File: config.mk
export PLATFORM = ihp-sg13g2
export DESIGN_NAME = vel_resolver
export DESIGN_NICKNAME = d
export VERILOG_FILES = /design/src/rtl/vel_resolver.sv
export SDC_FILE = /design/constraint.sdc
export NUM_CORES = 1
export LEC_CHECK = 0
export BUFFER_PORTS_ARGS = -buffer_cell sg13g2_buf_2
export CAP_MARGIN = 20
export CORE_MARGIN = 24
export CORE_UTILIZATION = 25
export CTS_BUF_LIST = sg13g2_buf_4
export DETAILED_ROUTE_END_ITERATION = 7
export SKIP_CTS_REPAIR_TIMING = 1
export SLEW_MARGIN = 20
export SYNTH_ARGS = -nofsm -noshare
export SYNTH_HDL_FRONTEND = slang
export SYNTH_SLANG_ARGS = --single-unit
File: constraint.sdc
create_clock -name clk -period 3.1 [get_ports clk]
set_clock_uncertainty 0.2 [all_clocks]
set_input_delay 0.155 -clock clk [delete_from_list [all_inputs] [get_ports clk]]
set_output_delay 0.155 -clock clk [all_outputs]
set_load 0.01 [all_outputs]
File: src/rtl/vel_resolver.sv
// vel_resolver: polar-to-Cartesian velocity conversion.
// A quarter-wave sine table is folded into full-circle sine and cosine.
// Both are scaled by the magnitude and delivered through a start/ready/valid handshake.
module vel_resolver #(
    parameter int ANGLE_BITS = 8,
    parameter int AMP_BITS   = 8,
    parameter int MAG_BITS   = 8
) (
    input  logic                       clk,
    input  logic                       reset,
    input  logic                       start,
    input  logic [ANGLE_BITS-1:0]      angle,
    input  logic [MAG_BITS-1:0]        mag,
    output logic                       ready,
    output logic                       out_valid,
    output logic signed [MAG_BITS:0]   vx,
    output logic signed [MAG_BITS:0]   vy,
    output logic signed [AMP_BITS:0]   sin_o,
    output logic signed [AMP_BITS:0]   cos_o
);

    localparam int Q         = 1 << (ANGLE_BITS - 2);
    localparam int FRAC_BITS = ANGLE_BITS - 2;
    localparam int IDX_BITS  = ANGLE_BITS - 1;
    localparam int PROD_BITS = MAG_BITS + AMP_BITS;

    localparam logic [ANGLE_BITS-1:0] QUARTER_TURN = ANGLE_BITS'(Q);
    localparam logic [IDX_BITS-1:0]   Q_IDX        = IDX_BITS'(Q);
    localparam logic [PROD_BITS-1:0]  ROUND_HALF   = PROD_BITS'(1) << (AMP_BITS - 1);

    typedef enum logic [1:0] {
        IDLE,
        RD_COS,
        RD_SIN,
        MUL
    } state_t;

    // One quarter-table entry, evaluated only at elaboration time.
    function automatic logic [AMP_BITS-1:0] sine_entry(input int k);
        real phase;
        real scaled;
        phase  = 3.14159265358979323846 * real'(k) / (2.0 * real'(Q));
        scaled = $sin(phase) * real'((1 << AMP_BITS) - 1);
        return AMP_BITS'($rtoi(scaled + 0.5));
    endfunction

    // Apply a folded sign to an unsigned scaled magnitude; negating zero stays zero.
    function automatic logic signed [MAG_BITS:0] apply_sign_mag(input logic [MAG_BITS-1:0] m,
                                                                input logic neg);
        return neg ? -$signed({1'b0, m}) : $signed({1'b0, m});
    endfunction

    // Apply a folded sign to a unit table amplitude.
    function automatic logic signed [AMP_BITS:0] apply_sign_amp(input logic [AMP_BITS-1:0] a,
                                                                input logic neg);
        return neg ? -$signed({1'b0, a}) : $signed({1'b0, a});
    endfunction

    state_t state;
    state_t next_state;
    logic   accept;

    logic [AMP_BITS-1:0]   quarter_tbl [0:Q];
    logic [ANGLE_BITS-1:0] angle_r;
    logic [MAG_BITS-1:0]   mag_r;

    logic [ANGLE_BITS-1:0] lookup_angle;
    logic [FRAC_BITS-1:0]  lookup_frac;
    logic [IDX_BITS-1:0]   rd_idx;
    logic                  lookup_sign;

    logic [AMP_BITS-1:0]   rd_data;
    logic                  rd_sign;

    logic [PROD_BITS-1:0]  product;
    logic [MAG_BITS-1:0]   scaled_mag;

    logic [AMP_BITS-1:0]   cos_amp_r;
    logic                  cos_sign_r;
    logic [MAG_BITS-1:0]   cos_scaled_r;

    for (genvar k = 0; k <= Q; k++) begin : g_tbl
        assign quarter_tbl[k] = sine_entry(k);
    end

    // State register; reset returns to IDLE and aborts any computation in flight.
    always_ff @(posedge clk) begin
        if (reset) begin
            state <= IDLE;
        end else begin
            state <= next_state;
        end
    end

    // Next-state logic, the ready handshake and the operand-latch enable.
    always_comb begin
        next_state = state;
        ready      = 1'b0;
        accept     = 1'b0;
        case (state)
            IDLE: begin
                ready = 1'b1;
                if (start) begin
                    accept     = 1'b1;
                    next_state = RD_COS;
                end
            end
            RD_COS:  next_state = RD_SIN;
            RD_SIN:  next_state = MUL;
            MUL:     next_state = IDLE;
            default: next_state = IDLE;
        endcase
    end

    // Fold the current lookup into a table index and sign. Cosine reads use angle + Q.
    always_comb begin
        lookup_angle = (state == RD_COS) ? angle_r + QUARTER_TURN : angle_r;
        lookup_frac  = lookup_angle[FRAC_BITS-1:0];
        lookup_sign  = lookup_angle[ANGLE_BITS-1];
        if (lookup_angle[ANGLE_BITS-2]) begin
            rd_idx = Q_IDX - {1'b0, lookup_frac};
        end else begin
            rd_idx = {1'b0, lookup_frac};
        end
    end

    // Registered table read, with the matching folded sign carried alongside.
    always_ff @(posedge clk) begin
        rd_data <= quarter_tbl[rd_idx];
        rd_sign <= lookup_sign;
    end

    // Round-to-nearest scaling of the registered table value by the latched magnitude.
    always_comb begin
        product    = PROD_BITS'(mag_r) * PROD_BITS'(rd_data) + ROUND_HALF;
        scaled_mag = product[PROD_BITS-1:AMP_BITS];
    end

    // Operand latch on accept, so later input changes do not reach the computation in flight.
    always_ff @(posedge clk) begin
        if (accept) begin
            angle_r <= angle;
            mag_r   <= mag;
        end
    end

    // Hold the cosine result while the sine read completes.
    always_ff @(posedge clk) begin
        if (state == RD_SIN) begin
            cos_amp_r    <= rd_data;
            cos_sign_r   <= rd_sign;
            cos_scaled_r <= scaled_mag;
        end
    end

    // Output registers: update once per computation and pulse out_valid for one cycle.
    always_ff @(posedge clk) begin
        if (reset) begin
            out_valid <= 1'b0;
            vx        <= '0;
            vy        <= '0;
            sin_o     <= '0;
            cos_o     <= '0;
        end else begin
            out_valid <= 1'b0;
            if (state == MUL) begin
                out_valid <= 1'b1;
                vx        <= apply_sign_mag(cos_scaled_r, cos_sign_r);
                vy        <= apply_sign_mag(scaled_mag, rd_sign);
                cos_o     <= apply_sign_amp(cos_amp_r, cos_sign_r);
                sin_o     <= apply_sign_amp(rd_data, rd_sign);
            end
        end
    end

endmodule

Word-level counts from Yosys, hierarchy flattened:

Memories as Yosys holds them, arrays and structs flattened. A register that Yosys moved wholly into a read port is not among the register bits.
Index checks and enable logic that the tools add are counted.

* add/subtract/negate cells: 7
* multiply operators: 1
* div/mod/pow operators: 0
* $lt $le $gt $ge: 0
* equal/unequal tests: 4
* shift operators: 0
* multiplexer cells: 12
* bitwise gates (word level): 1
* reduce and logical (&&, ||, !) cells: 1

Operator list (number)
* two-way mux 9 bit: 4
* negator 8 -> 9 bit: 4
* adder 16 x 8 -> 16 bit (second input constant): 1
* multiplier 8 x 8 -> 16 bit: 1
* adder 8 x 7 -> 8 bit (second input constant): 1
* two-way mux 8 bit: 1
* NOT 7 -> 8 bit: 1
* one-hot mux 2 bit (4 select lines): 1
* two-way mux 7 bit: 1
* subtractor 7 x 6 -> 7 bit (first input constant): 1
* == test 2 bit (second input constant): 2
* two-way mux 1 bit: 4
* == test 2 x 1 -> 1 bit (second input constant): 1
* logical NOT 2 bit: 1
* two-way mux 2 bit: 1
* != test 2 bit (second input constant): 1

* register bits after elaboration: 73
* bits in latches: 0
* memory bits (writable): 0
* memory bits (read-only): 1024
* bits of input ports: 19
* output and inout port bits: 38
* word-level logic and storage cells: 39
* memories: 1

Memory list
* (name not given): depth 128, bits a word 8, rd ports 1, clocked after Yosys merged registers in 1, wr ports 0, line 129 `rd_data <= quarter_tbl[rd_idx];`

Depth between registers and ports, before layout:

Gate-level depths: netlist of the first run.

* word-level depth: 5
* mapped depth: 21
* mapped depth without buffers: 17

Least setup slack after synthesis of the first run:

No wires, ideal clock.

* kind: register -> register
* start point: register mag_r[3]
* end point: register vy[7]
* setup time: 0.126 ns
* arrival: 2.484 ns
* data required time: 2.774 ns
* path slack: 0.290 ns
* cell stages (with the launch flop): 20
* path buffers: 2
* period minus slack after synthesis: 2.810 ns
* cells stage by stage: dfrbpq_1 -> buf_16 -> buf_16 -> a22oi_1 -> o21ai_1 -> and3_2 -> o21ai_1 -> a221oi_1 -> inv_1 -> a221oi_1 -> nand2_1 -> xnor2_1 -> a21oi_2 -> nor3_1 -> a21o_1 -> xor2_1 -> nor2_2 -> a21oi_2 -> xor2_1 -> o21ai_1

* longest elaborated chain between the ends: 4

Ends and longest elaborated chain
* from (decl): line 65 `logic [MAG_BITS-1:0] mag_r;`
* from (signal assigned): line 143 `mag_r <= mag;`
* multiplier 8 x 8 -> 16 bit (*): line 135 `product = PROD_BITS'(mag_r) * PROD_BITS'(rd_data) + ROUND_HALF;`
* adder 16 x 8 -> 16 bit (*): line 135
* negator 8 -> 9 bit: line 50 `return neg ? -$signed({1'b0, m}) : $signed({1'b0, m});`
* two-way mux 9 bit (*): line 50
* to (signal assigned): line 169 `vy <= apply_sign_mag(scaled_mag, rd_sign);`
* to (decl): line 17 `output logic signed [MAG_BITS:0] vy,`

Every way passes the cells marked *; elsewhere a longest branch is shown, timed or not.
A chain may end at the register's enable or synchronous reset.

Final worst setup path of the first run:

* start point: register mag_r[3]
* end point: register vy[6]

The elaborated chain is that of the path after synthesis.

==> impl_metrics.env, run 1 <==
export IMPL_rows=61
export IMPL_cts_buffers=17
export IMPL_area_growth_pct=15.19
export IMPL_crit_chain="buf_4 > buf_2 > nand2_2 > xor2_1 > xnor2_1 > o21ai_1 > a221oi_1 > inv_1 > a221oi_1 > nand2_1 > xnor2_1 > buf_8 > nand2_1 > a22oi_1 > nor3_2 > xor2_1 > nor3_2 > a21oi_2 > xnor2_1 > o21ai_1"
export IMPL_end_kind="register"
export IMPL_crit_family="compound AO/OA/AOI/OAI gates"
export IMPL_clkSlewWorstSetupHoldPaths_ns=0.05
export IMPL_whs_ns=0.08362
export IMPL_clk_latency_ns=0.31
export IMPL_cts_tree="built"
export IMPL_drv_fanout=1
export IMPL_seqCellArea_sq_mm=0.003988
export IMPL_synth_xor_area_share_pct=11.20
export IMPL_failed_checks="fanout limit"
export IMPL_setup_viol=0
export IMPL_vias=7892
export IMPL_synth_comb_area_leader="simple AND/OR/NAND/NOR gates"
export IMPL_wire_per_inst_um=22.60
export IMPL_path_buf_inv=4
export IMPL_max_stage_delay_ns=0.26
export IMPL_fp_dieArea_sq_mm=0.08040
export IMPL_drv_cap=0
export IMPL_synth_warning_count=1
export IMPL_drive_gt1_share_pct=10.27
export IMPL_worstPathMaxFanout=8
export IMPL_clock_root_buffer="buf_4"
export IMPL_worst_hold_path_num_cells=2
export IMPL_period_share_pct=97.23
export IMPL_hold_viol_final=0
export IMPL_critPathArrivalTime_ns=2.99
export IMPL_tapCellCount=0
export IMPL_ys_ff_latch=81
export IMPL_synth_simple_area_share_pct=26.74
export IMPL_critical_path_depth=20
export IMPL_synth_flop_cell="dfrbpq_1"
export IMPL_drc_errors=0
export IMPL_die_x_um=283.6
export IMPL_seq_area_frac_synth_pct=28.61
export IMPL_track_usage_pct=4.772
export IMPL_io_buffers=56
export IMPL_hp_class="register to register"
export IMPL_wl_um=30150
export IMPL_clock_sinks=81
export IMPL_synthesis_area_sq_mm=0.01387
export IMPL_final_max_slew_viol_count=0
export IMPL_cpMostUsedCell="xnor2_1"
export IMPL_max_freq_mhz=331.8
export IMPL_synth_compound_area_share_pct=21.39
export IMPL_drt_iter0_markers=455
export IMPL_grt_pass1_vias=7525
export IMPL_status="finished with violations"
export IMPL_worstMarginPinSlew_ns=0.4264
export IMPL_antennaDiodeCount=0
export IMPL_cts_htree_levels=4
export IMPL_crit_type="register to register"
export IMPL_place_congestion=0.5165
export IMPL_nFillCells=3753
export IMPL_ant_nets=0
export IMPL_synth_mux_area_share_pct=3.401
export IMPL_grt_max_degree=17
export IMPL_dp_hpwl_um=23620
export IMPL_slew_headroom_pct=83.00
export IMPL_r2r_cells=20
export IMPL_dieHeight_um=283.6
export IMPL_antenna_found_initial=0
export IMPL_io_pins=57
export IMPL_clockBufferDepth=2
export IMPL_multi_input_area_sq_mm=0.008773
export IMPL_fin_crit_ns=3.014
export IMPL_start_util_pct=25.58
export IMPL_fin_util_pct=29.46
export IMPL_grt_pass1_wl_um=46660
export IMPL_critPathSlowestCell="a221oi_1"
export IMPL_worstPathRequired_ns=3.07
export IMPL_core_area_sq_mm=0.05423
export IMPL_critPathLaunchType="register"
export IMPL_grt_overflow_total=0
export IMPL_synth_avg_cell_area_sq_um=12.93
export IMPL_syn_inst=1073
export IMPL_drt_pass1_iter_count=5
export IMPL_vias_per_cell=5.916
export IMPL_synth_distinct_cells=37
export IMPL_nNetsFinal=1340
cells by family after synthesis:
family | count (synthesis)
buffers and inverters | 117
other | 1
AOI/OAI and AO/OA | 295
muxes | 26
xor gates and xnor gates | 107
DFF | 81
and+or+nand+nor | 446
layer usage:
metal | vias to the layer above | part of all wire [%] | wire length [um] | track usage [%]
Metal1 | 4145 | - | - | -
Metal2 | 3507 | 51 | 15370 | 11.49
Metal3 | 234 | 45 | 13530 | 7.877
Metal4 | 6 | 4.0 | 1199 | 0.07956
Metal5 | - | 0.18 | 54 | 0
path summary, 6_finish.rpt:
| kind | start | end | slack (ns) |
|---|---|---|---|
| max | mag_r[3] | vy[6] | 0.09 |
| min | sin_o[7] | sin_o[7] | 0.08 |
| max reg2reg | mag_r[3] | vy[6] | 0.09 |
| min reg2reg | sin_o[7] | sin_o[7] | 0.08 |
cells in the mapped netlist (6+ instances only):
master / number / area share [%]
xnor2_1: 81 / 8.5
nor2_1: 89 / 4.7
a22oi_1: 34 / 2.7
mux2_1: 26 / 3.4
nand3_1: 22 / 1.4
and2_1: 25 / 1.6
and3_1: 6 / 0.55
nand2_1: 172 / 9.0
inv_1: 20 / 0.78
nand4_1: 14 / 1.1
buf_1: 61 / 3.2
or2_1: 13 / 0.85
buf_4: 9 / 0.94
nand3b_1: 9 / 0.82
o21ai_1: 140 / 9.2
a21oi_1: 69 / 4.5
nor3_1: 22 / 1.4
a21o_1: 29 / 2.7
nor2b_1: 40 / 2.6
a221oi_1: 20 / 2.1
dfrbpq_1: 81 / 29
buf_8: 6 / 1.0
nor4_1: 6 / 0.47
xor2_1: 26 / 2.7
nand2b_1: 17 / 1.1
buf_2: 15 / 0.98
through the flow:
step            TNS, ns  std cells  setup slack (ns)  instance area (sq um)
2_1_floorplan         0       1153            0.2900                  14450
3_3_place_gp          0       1246          0.008851                  14870
3_5_place_dp   -0.07737       1246          -0.04153                  14870
4_1_cts        -0.06919       1278          -0.04090                  15200
5_1_grt         -0.4194       1334           -0.1156                  15980
6_report              0       1334           0.08587                  15980
sequential cells by signal, indices dropped and copies added, names as in the netlist, 9 cells and up:
register,count
sin_o,9
cos_o,9
vy,9
vx,9
tightest hold or removal path, delay by kind of cell, from the launching register on:
family	cells	cell delay [ns]
simple gates	1	0.03
compound gates	1	0.04
flops	1	0.18
cells in the final DEF, fill, tap and decap left out, types with 3 or more instances in the layout:
master	n
or3_1	3
xor2_1	26
and3_1	6
or2_1	13
nor2b_1	39
dlygate4sd3_1	19
tiehi	81
inv_1	35
nor3_1	20
a21oi_2	9
and2_1	25
a21oi_1	63
nand4_1	14
dfrbpq_2	11
nor4_1	6
nand2_2	7
xnor2_1	81
nor2_1	89
buf_2	74
o21ai_1	140
nand3_1	22
nand2_1	167
nand2b_1	17
buf_1	142
nand3b_1	9
buf_8	3
a21o_1	28
nor3_2	4
a22oi_1	34
a221oi_1	20
buf_4	24
dfrbpq_1	70
mux2_1	26
area by class of cell:
cell class	instances	area share, %
Multi-Input combinational cell	874	54.91
Clock inverter	15	0.5110
Sequential cell	81	24.96
Tie cell	81	3.679
Timing Repair Buffer	245	13.67
Clock buffer	17	1.544
Inverter	21	0.7268
Power of run 1 is not shown: default switching activity piles up to over one toggle a cycle in this logic, so the estimate is an artifact.
==> run 2: changes to the inputs <==
- CELL_PAD_IN_SITES_DETAIL_PLACEMENT: not set -> 1
- CELL_PAD_IN_SITES_GLOBAL_PLACEMENT: not set -> 1
- PLACE_DENSITY: not set -> 0.52
==> run 2 against run 1 <==
  * The flow still finishes with violations (fanout limit)
  * Critical path depth did not move
  * Highest routed layer is now Metal4
  * Fmax fell by 1.1%
  * Sequential share of layout area fell by 0.43 points
  * Utilization rose by 0.53 points
  * Count of clock-buffer cells in the layout did not move
  * Global-route usage rose by 0.97 points
  * Critical endpoint is now vy[7]
  * Via count rose by 0.71%
  * Sequential cell count did not move
  * Cell count rose by 1.9%
  * Register-to-register slack got worse by 0.03 ns
  * Critical path type unchanged
==> impl_metrics.env, run 2 (synthesized netlist as in run 1, its figures left out) <==
export IMPL_status="finished with violations"
export IMPL_failed_checks="fanout limit"
export IMPL_r2r_start="rd_data[1]"
export IMPL_worstMarginPinSlew_ns=0.4125
export IMPL_pre_cts_slack_ns=-0.1113
export IMPL_rows=61
export IMPL_drive_gt1_share_pct=10.37
export IMPL_drt_pass1_iter_count=4
export IMPL_dieHeight_um=283.6
export IMPL_core_area_sq_mm=0.05423
export IMPL_wire_per_inst_um=26.06
export IMPL_hp_class="register to register"
export IMPL_cts_buffers=17
export IMPL_clk_latency_ns=0.32
export IMPL_ff2ff_setup_slack_ns=0.05
export IMPL_worstPathMaxFanout=6
export IMPL_setup_tns_ns=0
export IMPL_drv_cap=0
export IMPL_max_freq_mhz=328.0
export IMPL_rsz0062_at_grt="true"
export IMPL_drv_fanout=1
export IMPL_place_congestion=0.5030
export IMPL_cpMostUsedCell="o21ai_1"
export IMPL_layout_commonest_cell="nand2_1"
export IMPL_grt_pass1_wl_um=54890
export IMPL_nNetsFinal=1366
export IMPL_setup_slack_ns=0.05165
export IMPL_holdPathEnd="vx[4]"
export IMPL_hold_viol_final=0
export IMPL_start_util_pct=25.58
export IMPL_area_growth_pct=17.24
export IMPL_ant_nets=0
export IMPL_vias=7948
export IMPL_antenna_found_initial=0
export IMPL_grt_pass1_vias=8359
export IMPL_critPathLaunchType="register"
export IMPL_end_kind="register"
export IMPL_die_x_um=283.6
export IMPL_clock_root_buffer="buf_4"
export IMPL_slew_headroom_pct=83.55
export IMPL_mostFrequentLayoutCells="nand2_1, buf_1, o21ai_1, nor2_1"
export IMPL_clockBufferDepth=2
export IMPL_track_usage_pct=5.742
export IMPL_crit_chain="buf_1 > and3_1 > a221oi_1 > nand3b_1 > nor3_1 > o21ai_1 > o21ai_1 > a221oi_1 > buf_2 > or4_1 > and3_1 > a21o_2 > nand2_2 > buf_4 > a21o_1 > xor2_1 > nor2_2 > a21oi_2 > xor2_1 > o21ai_1"
export IMPL_clkSlewWorstSetupHoldPaths_ns=0.07
export IMPL_final_max_slew_viol_count=0
export IMPL_vias_per_cell=5.844
export IMPL_cts_tree="built"
export IMPL_postLayoutCellArea_sq_mm=0.01626
export IMPL_grt_max_degree=17
export IMPL_wl_um=35440
export IMPL_worst_hold_path_num_cells=2
export IMPL_fp_dieArea_sq_mm=0.08040
export IMPL_clock_sinks=81
export IMPL_r2r_cells=20
export IMPL_io_pins=57
export IMPL_fin_crit_ns=3.048
export IMPL_path_buf_inv=3
export IMPL_critPathSlowestCell="dfrbpq_2"
export IMPL_drc_errors=0
export IMPL_io_buffers=56
export IMPL_crit_type="register to register"
export IMPL_cts_htree_levels=4
export IMPL_period_share_pct=98.33
export IMPL_max_stage_delay_ns=0.23
export IMPL_antennaDiodeCount=0
export IMPL_worstPathRequired_ns=3.08
export IMPL_placed_area_sq_mm=0.01521
export IMPL_setup_viol=0
export IMPL_drt_iter0_markers=347
export IMPL_tapCellCount=0
export IMPL_dp_hpwl_um=28480
export IMPL_fin_util_pct=29.99
export IMPL_critPathArrivalTime_ns=3.03
export IMPL_crit_family="simple AND/OR/NAND/NOR gates"
export IMPL_grt_overflow_total=0
export IMPL_hold_start="vx[4]"
export IMPL_timing_rr_end="vy[7]"
==> run 2: worst max-delay path by stage <==
stage               slack (ns)  cells past startpoint  startpoint    end
global route             -0.16                     21    mag_r[3]  vy[7]
finish                    0.05                     20  rd_data[1]  vy[7]
detailed placement       -0.11                     18    mag_r[2]  vy[7]
floorplan                 0.29                     19    mag_r[3]  vy[7]
CTS                      -0.14                     18    mag_r[2]  vy[7]
global placement         -0.05                     18    mag_r[2]  vy[6]
==> run 2: metal layers <==
metal	wire (um)	vias up	track usage, %	share of wire (%)
Metal1	-	4188	-	-
Metal2	17670	3700	12.86	50
Metal3	17460	60	10.32	49
Metal4	316	0	0	0.89
Metal5	0	-	0	0
==> run 2: area by class of cell <==
type                    count  area [sq um]
clock buffers              17         246.8
repair buffers            271          2466
tie cells                  81         587.9
fillers                  4158         37970
multi-input cells         874          8774
clock inverters            15         81.65
inverters                  21         116.1
flip-flops and latches     81          3990
==> run 2: stage by stage <==
stage	instances	hold WS, ns
5_1_grt	1360	0.1050
6_report	1360	0.08660
3_3_place_gp	1275	0.07405
3_5_place_dp	1275	0.07511
2_1_floorplan	1153	0.01314
4_1_cts	1307	-0.2443
==> run 2: worst reg2reg max path, stage delays in order (launching register included) <==
cell and delay, ns:
dfrbpq_2 0.23, buf_1 0.16, and3_1 0.18, a221oi_1 0.07, nand3b_1 0.17, nor3_1 0.17, o21ai_1 0.10, o21ai_1 0.12
a221oi_1 0.16, buf_2 0.12, or4_1 0.16, and3_1 0.10, a21o_2 0.16, nand2_2 0.06, buf_4 0.10, a21o_1 0.12
xor2_1 0.18, nor2_2 0.07, a21oi_2 0.08, xor2_1 0.13, o21ai_1 0.07
Power of run 2 is left out for the same reason.
